<file path="src/rtl/branch_predictor_if.sv">
// Fetch/execute connection for the branch predictor: the fetch lookup, the
// execute-stage training port, the misprediction flag and the counters.
interface branch_predictor_if #(
  parameter int XLEN  = 32,
  parameter int CNT_W = 16
);
  logic [XLEN-1:0]  pc_f;
  logic             pred_taken_f;
  logic [XLEN-1:0]  pred_target_f;
  logic             upd_valid;
  logic [XLEN-1:0]  upd_pc;
  logic             upd_is_jump;
  logic             upd_taken;
  logic [XLEN-1:0]  upd_target;
  logic             upd_pred_taken;
  logic [XLEN-1:0]  upd_pred_target;
  logic             mispredict_e;
  logic [CNT_W-1:0] mispredict_cnt;
  logic [CNT_W-1:0] hit_cnt;

  modport master (
    output pc_f, upd_valid, upd_pc, upd_is_jump, upd_taken, upd_target,
           upd_pred_taken, upd_pred_target,
    input  pred_taken_f, pred_target_f, mispredict_e, mispredict_cnt, hit_cnt
  );

  modport slave (
    input  pc_f, upd_valid, upd_pc, upd_is_jump, upd_taken, upd_target,
           upd_pred_taken, upd_pred_target,
    output pred_taken_f, pred_target_f, mispredict_e, mispredict_cnt, hit_cnt
  );
endinterface

</file>
<file path="src/rtl/branch_predictor.sv">
// Direct-mapped BTB with 2-bit saturating counters: combinational fetch lookup,
// execute-stage training, misprediction detection and saturating perf counters.
module branch_predictor #(
  parameter int XLEN     = 32,
  parameter int IDX_BITS = 4,
  parameter int CNT_W    = 16
) (
  input  logic              clk,
  input  logic              rst,
  branch_predictor_if.slave bp
);
  localparam int ENTRIES = 2 ** IDX_BITS;
  localparam int TAG_W   = XLEN - IDX_BITS - 2;

  // 2-bit saturating counter step toward the resolved outcome
  function automatic logic [1:0] ctr_next(input logic [1:0] ctr, input logic taken);
    logic [1:0] res;
    if (taken) begin
      if (ctr == 2'b11) res = 2'b11;
      else              res = ctr + 2'b01;
    end else begin
      if (ctr == 2'b00) res = 2'b00;
      else              res = ctr - 2'b01;
    end
    return res;
  endfunction

  // Increment that sticks at all-ones instead of wrapping
  function automatic logic [CNT_W-1:0] sat_inc(input logic [CNT_W-1:0] cnt, input logic en);
    logic [CNT_W-1:0] res;
    if (en && (cnt != {CNT_W{1'b1}})) res = cnt + {{(CNT_W-1){1'b0}}, 1'b1};
    else                              res = cnt;
    return res;
  endfunction

  logic              valid_r  [ENTRIES];
  logic [TAG_W-1:0]  tag_r    [ENTRIES];
  logic [XLEN-1:0]   target_r [ENTRIES];
  logic [1:0]        ctr_r    [ENTRIES];
  logic [CNT_W-1:0]  mispredict_cnt_r;
  logic [CNT_W-1:0]  hit_cnt_r;

  logic [IDX_BITS-1:0] f_idx_s;
  logic [TAG_W-1:0]    f_tag_s;
  logic                f_hit_s;
  logic                pred_taken_s;
  logic [XLEN-1:0]     pred_target_s;
  logic [IDX_BITS-1:0] u_idx_s;
  logic [TAG_W-1:0]    u_tag_s;
  logic                u_hit_s;
  logic                mispredict_s;
  logic                unused_s;

  // Byte-offset bits of word-aligned PCs carry no information here
  assign unused_s = ^{bp.pc_f[1:0], bp.upd_pc[1:0]};

  // Fetch lookup from registered table state (no bypass of same-cycle updates)
  always_comb begin
    f_idx_s      = bp.pc_f[IDX_BITS+1:2];
    f_tag_s      = bp.pc_f[XLEN-1:IDX_BITS+2];
    f_hit_s      = valid_r[f_idx_s] && (tag_r[f_idx_s] == f_tag_s);
    pred_taken_s = f_hit_s & ctr_r[f_idx_s][1];
    if (pred_taken_s) begin
      pred_target_s = target_r[f_idx_s];
    end else begin
      pred_target_s = {XLEN{1'b0}};
    end
  end

  // Execute-side index/tag match and misprediction detection
  always_comb begin
    u_idx_s      = bp.upd_pc[IDX_BITS+1:2];
    u_tag_s      = bp.upd_pc[XLEN-1:IDX_BITS+2];
    u_hit_s      = valid_r[u_idx_s] && (tag_r[u_idx_s] == u_tag_s);
    mispredict_s = bp.upd_valid &
                   ((bp.upd_taken != bp.upd_pred_taken) |
                    (bp.upd_taken & bp.upd_pred_taken &
                     (bp.upd_target != bp.upd_pred_target)));
  end

  // BTB training: strengthen/weaken on hit, allocate only on a taken miss
  always_ff @(posedge clk or posedge rst) begin
    if (rst) begin
      for (int i = 0; i < ENTRIES; i++) begin
        valid_r[i]  <= 1'b0;
        tag_r[i]    <= {TAG_W{1'b0}};
        target_r[i] <= {XLEN{1'b0}};
        ctr_r[i]    <= 2'b01;
      end
    end else if (bp.upd_valid) begin
      if (u_hit_s) begin
        if (bp.upd_is_jump) begin
          ctr_r[u_idx_s]    <= 2'b11;
          target_r[u_idx_s] <= bp.upd_target;
        end else begin
          ctr_r[u_idx_s] <= ctr_next(ctr_r[u_idx_s], bp.upd_taken);
          if (bp.upd_taken) begin
            target_r[u_idx_s] <= bp.upd_target;
          end
        end
      end else if (bp.upd_taken) begin
        valid_r[u_idx_s]  <= 1'b1;
        tag_r[u_idx_s]    <= u_tag_s;
        target_r[u_idx_s] <= bp.upd_target;
        ctr_r[u_idx_s]    <= bp.upd_is_jump ? 2'b11 : 2'b10;
      end
    end
  end

  // Performance counters, saturating
  always_ff @(posedge clk or posedge rst) begin
    if (rst) begin
      mispredict_cnt_r <= {CNT_W{1'b0}};
      hit_cnt_r        <= {CNT_W{1'b0}};
    end else begin
      mispredict_cnt_r <= sat_inc(mispredict_cnt_r, mispredict_s);
      hit_cnt_r        <= sat_inc(hit_cnt_r, f_hit_s);
    end
  end

  assign bp.pred_taken_f   = pred_taken_s;
  assign bp.pred_target_f  = pred_target_s;
  assign bp.mispredict_e   = mispredict_s;
  assign bp.mispredict_cnt = mispredict_cnt_r;
  assign bp.hit_cnt        = hit_cnt_r;
endmodule
</file>
<file path="src/flat_wrapper.sv">
// flat-port wrapper written by rule: the top's interface ports become plain ports
module branch_predictor_flat 
#(
  parameter int XLEN     = 32,
  parameter int IDX_BITS = 4,
  parameter int CNT_W    = 16
)
  (clk, rst, bp_pc_f, bp_upd_valid, bp_upd_pc, bp_upd_is_jump, bp_upd_taken, bp_upd_target, bp_upd_pred_taken, bp_upd_pred_target, bp_pred_taken_f, bp_pred_target_f, bp_mispredict_e, bp_mispredict_cnt, bp_hit_cnt);
  branch_predictor_if #(.XLEN(XLEN), .CNT_W(CNT_W)) bp_i ();
  input  logic clk;
  input  logic rst;
  input wire logic [$bits(bp_i.pc_f)-1:0] bp_pc_f;
  input wire logic [$bits(bp_i.upd_valid)-1:0] bp_upd_valid;
  input wire logic [$bits(bp_i.upd_pc)-1:0] bp_upd_pc;
  input wire logic [$bits(bp_i.upd_is_jump)-1:0] bp_upd_is_jump;
  input wire logic [$bits(bp_i.upd_taken)-1:0] bp_upd_taken;
  input wire logic [$bits(bp_i.upd_target)-1:0] bp_upd_target;
  input wire logic [$bits(bp_i.upd_pred_taken)-1:0] bp_upd_pred_taken;
  input wire logic [$bits(bp_i.upd_pred_target)-1:0] bp_upd_pred_target;
  output wire logic [$bits(bp_i.pred_taken_f)-1:0] bp_pred_taken_f;
  output wire logic [$bits(bp_i.pred_target_f)-1:0] bp_pred_target_f;
  output wire logic [$bits(bp_i.mispredict_e)-1:0] bp_mispredict_e;
  output wire logic [$bits(bp_i.mispredict_cnt)-1:0] bp_mispredict_cnt;
  output wire logic [$bits(bp_i.hit_cnt)-1:0] bp_hit_cnt;
  assign bp_i.pc_f = bp_pc_f;
  assign bp_i.upd_valid = bp_upd_valid;
  assign bp_i.upd_pc = bp_upd_pc;
  assign bp_i.upd_is_jump = bp_upd_is_jump;
  assign bp_i.upd_taken = bp_upd_taken;
  assign bp_i.upd_target = bp_upd_target;
  assign bp_i.upd_pred_taken = bp_upd_pred_taken;
  assign bp_i.upd_pred_target = bp_upd_pred_target;
  assign bp_pred_taken_f = bp_i.pred_taken_f;
  assign bp_pred_target_f = bp_i.pred_target_f;
  assign bp_mispredict_e = bp_i.mispredict_e;
  assign bp_mispredict_cnt = bp_i.mispredict_cnt;
  assign bp_hit_cnt = bp_i.hit_cnt;
  branch_predictor #(.XLEN(XLEN), .IDX_BITS(IDX_BITS), .CNT_W(CNT_W)) u_core (.clk(clk), .rst(rst), .bp(bp_i));
endmodule
</file>
<file path="config.mk">
export PLATFORM = asap7
export DESIGN_NAME = branch_predictor_flat
export DESIGN_NICKNAME = d
export VERILOG_FILES = /design/src/rtl/branch_predictor_if.sv /design/src/rtl/branch_predictor.sv /design/src/flat_wrapper.sv
export SDC_FILE = /design/constraint.sdc
export NUM_CORES = 2
export LEC_CHECK = 0
export ABC_AREA = 1
export BUFFER_PORTS_ARGS = -buffer_cell BUFx2_ASAP7_75t_R
export CORE_MARGIN = 1
export CORE_UTILIZATION = 40
export CORNER = TC
export DETAILED_ROUTE_END_ITERATION = 10
export GPL_TIMING_DRIVEN = 0
export PLACE_DENSITY_LB_ADDON = 0.08
export SLEW_MARGIN = 20
export SYNTH_ARGS = -nofsm -noshare
export SYNTH_HDL_FRONTEND = slang
export SYNTH_SLANG_ARGS = --single-unit
</file>
<file path="constraint.sdc">
# times in ps, capacitances in fF
create_clock -name clk -period 7110 [get_ports clk]
set_input_delay 0 -clock clk [delete_from_list [all_inputs] [get_ports clk]]
set_output_delay 0 -clock clk [all_outputs]
set_load 1 [all_outputs]
</file>
## Word level (Yosys, flattened, before mapping)

Index checks and enable logic that the tools add are counted.

| word-level totals | value |
|---|---|
| input bits | 134 |
| register bits | 1,008 |
| word-level logic and storage cells | 146 |
| output and inout bits | 66 |

| operators by class | value |
|---|---|
| multiplexer cells | 47 |
| reductions and logical operators | 9 |
| magnitude comparators | 3 |
| add/subtract/negate cells | 4 |
| equality and inequality tests | 7 |
| bitwise gates (word level) | 10 |

Operators by type and width:

| cell | count |
|---|---|
| $mux 512 | 3 |
| $bwmux 512 | 1 |
| $bwmux 416 | 1 |
| $mux 32 | 7 |
| $bmux 26 s4 | 2 |
| $mux 26 | 5 |
| $bmux 32 s4 | 1 |
| $demux 32 s4 | 1 |
| $demux 26 s4 | 1 |
| $bwmux 32 | 2 |
| $eq 26x26->1 | 2 |
| $add 16x1->16 const B | 2 |
| $ne 16x16->1 const B | 2 |
| $ne 32x32->1 | 1 |
| $or 32x32->32 | 1 |
| $mux 2 | 11 |
| $bmux 2 s4 | 2 |
| $or 16x16->16 | 1 |
| $ge 5x5->1 const B | 2 |
| $not 4->5 | 2 |
| $bmux 1 s4 | 2 |
| $demux 2 s4 | 1 |
| $mux 1 | 6 |
| $logic_and 1x1->1 | 5 |
| other kinds (13) | 16 |

## Depth between registers and ports, before layout

| logic depth | value |
|---|---|
| depth in word-level cells | 13 |
| depth in mapped cells | 23 |
| mapped depth without buffers | 17 |

## Worst setup path before layout

OpenSTA, ideal clock, no wires.

| path | value |
|---|---|
| path type | input port to flip-flop |
| from | input bp_upd_pc[3] |
| to | register u_core.tag_r[324] in the netlist's numbering |
| stages on the path | 18 |
| arrival | 439.1 ps |
| path slack | 6,642.6 ps |
| path buffers | 4 |
| path through | BUFx3 > INVx2 > BUFx3 > NAND2x1 > NOR2x1 > NOR3x1 > NOR2x1 > NAND2x1 > NOR2x1 > NAND2x1 > NOR2x1 > NAND3x1 > NOR2x1 > NOR2x2 > BUFx6f > NAND2x2 > BUFx2 > OAI21x1 |

| on the way | value |
|---|---|
| longest elaborated chain between the ends | 8 |
| elaborated cells on any way between the ends | 17 |
| those cells by class | order compare (2); eq/ne (1); mux (9); bitwise (2); reduce/logical (3) |

Ends and longest elaborated chain:

| item | line | text |
|---|---|---|
| start: declaration | flat_wrapper.sv:14 | `input wire logic [$bits(bp_i.upd_pc)-1:0] bp_upd_pc;` |
| $not 4->5 (not written as such) * | branch_predictor.sv:74, branch_predictor.sv:103 |  |
| $bmux 26 s4 | branch_predictor.sv:74 | `u_hit_s = valid_r[u_idx_s] && (tag_r[u_idx_s] == u_tag_s);` |
| $mux 26 (not written as such) (2 in series) | branch_predictor.sv:74 |  |
| $eq 26x26->1 | branch_predictor.sv:74 |  |
| $logic_and 1x1->1 | branch_predictor.sv:74 |  |
| $not 1->1 (no source line) | -- |  |
| $reduce_and 3->1 (no source line) | -- |  |
| end signal: indexed assignment | branch_predictor.sv:86 | `tag_r[i] <= {TAG_W{1'b0}};` |
| end signal: indexed assignment | branch_predictor.sv:103 | `tag_r[u_idx_s] <= u_tag_s;` |
| end: declaration | branch_predictor.sv:37 | `logic [TAG_W-1:0] tag_r [ENTRIES];` |

Mark *: on every way between the ends. The rest lies on a longest branch, timed or not. The select of a mux whose other input is x is not followed.
A chain may end at the register's enable or synchronous reset.

## Final worst setup path

| path | value |
|---|---|
| from | input bp_pc_f[2] |
| to | output bp_pred_target_f[29] |

| on the way | value |
|---|---|
| longest elaborated chain between the ends | 8 |
| elaborated cells on any way between the ends | 17 |
| those cells by class | eq/ne (1); mux (13); bitwise (2); reduce/logical (1) |

Ends and longest elaborated chain:

| item | line | text |
|---|---|---|
| start: declaration | flat_wrapper.sv:12 | `input wire logic [$bits(bp_i.pc_f)-1:0] bp_pc_f;` |
| $not 4->5 (not written as such) * | branch_predictor.sv:61, branch_predictor.sv:62, branch_predictor.sv:64 |  |
| $bmux 26 s4 | branch_predictor.sv:61 | `f_hit_s = valid_r[f_idx_s] && (tag_r[f_idx_s] == f_tag_s);` |
| $mux 26 (not written as such) (2 in series) | branch_predictor.sv:61 |  |
| $eq 26x26->1 | branch_predictor.sv:61 |  |
| $logic_and 1x1->1 | branch_predictor.sv:61 |  |
| $and 1x1->1 | branch_predictor.sv:62 | `pred_taken_s = f_hit_s & ctr_r[f_idx_s][1];` |
| $mux 32 * | branch_predictor.sv:63 | `if (pred_taken_s) begin` |
| end: declaration | flat_wrapper.sv:21 | `output wire logic [$bits(bp_i.pred_target_f)-1:0] bp_pred_target_f;` |

Marks and branches as above.

==> reports/results.ini <==
[placement]
place_congestion = 0.726
pre_cts_slack_ps = 6441
place_area_um2 = 1320
port_buffers = 155
hpwl_um = 40700
place_inst = 11800

[power]
ir_worst_vdd_uv = 229
power_density_nw_per_um2 = 380
power_leakage_nw = 1030

[grt]
grt.busiest_layer = M3
gr-usage-all-layers_pct = 19.4
use_m4_pct = 6.93
grt-ovfl-total = 0
grt_max_degree = 48
grt_pass1_wl_um = 72100
m3_usage_pct = 40.8
grt_util_m2_pct = 38.1
grt_pass1_vias = 90300

[synthesis]
ys.flop_type = DFFASRHQNx1
synth_common_cells = OAI21x1, AO21x1, INVx1
synth_most_common_cell = OAI21x1
netlist_instances = 9984
avgSynthCellArea_um2 = 0.124
yosysUniqueCellTypes = 37
synth_top_area_share_pct = 30.9
yosysTopAreaCell = DFFASRHQNx1
synth_area_leaders = DFFASRHQNx1, OAI21x1, AO21x1
synth-seq-cells = 1008
postSynth.asyncResetShare_pct = 100
yosysWarnings = 1
ys_seq_area_share_pct = 30.9
synth_area_um2 = 1230

[finish]
multi_input_area_um2 = 725
instances_no_fill = 12300
layout-drive-gt1-share_pct = 16.6
diodes = 0
nets = 11700
nFillCells = 16400
register_area_um2 = 382
syn_to_final_growth_pct = 12.1
stdcell_area_um2 = 1380

[detailed_routing]
drc = 0
vias = 108000
routed-wl-m4_um = 6750
routed_via_density = 8.82
ant_nets = 0
routed_wl_um = 55400
wire_per_inst_um = 4.51
first_iter_violations = 1930
m3_length_um = 27400
wl_m2_um = 16900
dr.pass1.iters = 4

[clock_network]
clockBufferDepth = 3
cts_max_level = 3
cts_tree = done
clock_latency_ps = 112
cts_hold_buf = 357
clk_pin_slew_ps = 15
ctsResizeCount = 0
cts_setup_buffers = 0
cts_inserted_buffers = 69
cts_sinks = 1008
clockRootBuffer = BUFx16f

[sta]
holdWs_ps = 7.87
grt_setup_unrepaired = false
fin_skew_ps = 13.2
max_clock_freq_mhz = 1440
worst_slack_ps = 6417
setup_violations = 0
min_period_ps = 693
drv_slew = 0
hold_violations = 0
finalSetupTns_ps = 0
worstMarginPinSlew_ps = 214
fin_crit_sh_pct = 9.74
max-slew-margin-rel_pct = 33.3

[worst_setup_path]
end_kind = output pin
startpoint_type = input port
cp.required_ps = 7110
crit_arrival_ps = 693
worstSetupPathType = input port to output pin
crit_fanout = 10

[floorplanning]
pin_count = 200
dieArea_um2 = 3310
core-area_um2 = 3070
die_x_um = 57.6
die_h_um = 57.6
initial_core_util_pct = 40.2
rows = 205

[run_status]
outcome = finished, final reports clean

[hold_path]
worstHoldPathType = input port to flop

[flow_run]
drv_cap = 0

-- worst max-delay path: stages --
cell     delay, ps
BUFx2           21
INVx1           16
BUFx2           36
BUFx2           69
BUFx2           68
AO21x1          35
AND3x1          30
NOR2x1          23
NOR2x1          41
NOR2x1          22
NAND2x1         18
NOR2x1          15
NAND3x1         46
INVx1           25
NAND3x1         54
BUFx2           64
AOI21x1         36
BUFx2           31
-- path summary, 6_finish.rpt --
check / end / start / depth (start not counted) / slack, ps
setup / recovery: bp_pred_target_f[29] / bp_pc_f[2] / 18 / 6417
hold / removal: u_core.bp.mispredict_cnt[15]$_DFFE_PP0P_ / bp_upd_pred_taken / 6 / 8
setup reg to reg: u_core.target_r[66]$_DFFE_PP0P_ / u_core.tag_r[286]$_DFFE_PP0P_ / 18 / 6483
hold reg to reg: u_core.valid_r[8]$_DFFE_PP0P_ / u_core.valid_r[8]$_DFFE_PP0P_ / 1 / 56
max in group asynchronous: u_core.tag_r[296]$_DFFE_PP0P_ / rst / 14 / 6703
min in group asynchronous: u_core.target_r[68]$_DFFE_PP0P_ / rst / 9 / 28
-- logic make-up after synthesis --
family                    Yosys count  share of synthesized area [%]
DFF                              1008                           30.9
buffers and inverters            2192                           10.4
xor gates and xnor gates           91                           1.18
other                               1                        0.00354
and+or+nand+nor                  2421                           20.9
AOI/OAI and AO/OA                4271                           36.6
-- metal layers --
layer | share of wire [%] | vias up
M1 | - | 35100
M2 | 30 | 62200
M3 | 49 | 9392
M4 | 12 | 1455
M5 | 7.4 | 84
M6 | 0.14 | 26
M7 | 0.34 | -
-- layout make-up --
cell class	instances	area share, %
multi-input combinational	6783	52.3
sequential	1008	27.6
buffer	931	5.27
inverter	1261	4.00
timing repair buffer	538	3.50
tie	1008	3.18
clock buffer	106	2.63
tap	617	1.30
clock inverter	17	0.178
-- per-stage QoR --
stage	power, mW	utilization [%]
global placement	0.334	42.6
global route	0.537	45.1
detailed placement	0.333	42.9
CTS	0.523	45.1
floorplan	0.298	-
finish	0.527	45.1
-- cell usage in the layout, fill, tap and decap left out, types with 13 or more instances in the layout --
master       count
OAI21x1       2261
AO21x1        1519
BUFx2         1259
INVx1         1255
NOR2x1        1185
DFFASRHQNx1   1008
TIEHIx1       1008
NAND3x1        575
NAND2x1        434
AOI21x1        331
OA21x2         145
BUFx3          126
BUFx24          94
AND3x1          78
AND2x2          77
XOR2x2          58
NOR3x1          34
BUFx4f          33
XNOR2x2         33
BUFx6f          15
BUFx10          14
BUFx4           13
-- state kept, by name, indices dropped and copies added, names as in the netlist --
signal                    cells
u_core.target_r             512
u_core.valid_r               16
u_core.ctr_r                 32
u_core.tag_r                416
u_core.bp.mispredict_cnt     16
u_core.bp.hit_cnt            16
-- power breakdown --
group	total (mW)	switching, mW	leakage [nW]	internal, mW
Combinational	0.176	0.113	816	0.0621
Clock	0.188	0.0728	60.7	0.116
Sequential	0.162	0.0215	155	0.140
(Power assumes the default switching activity.)
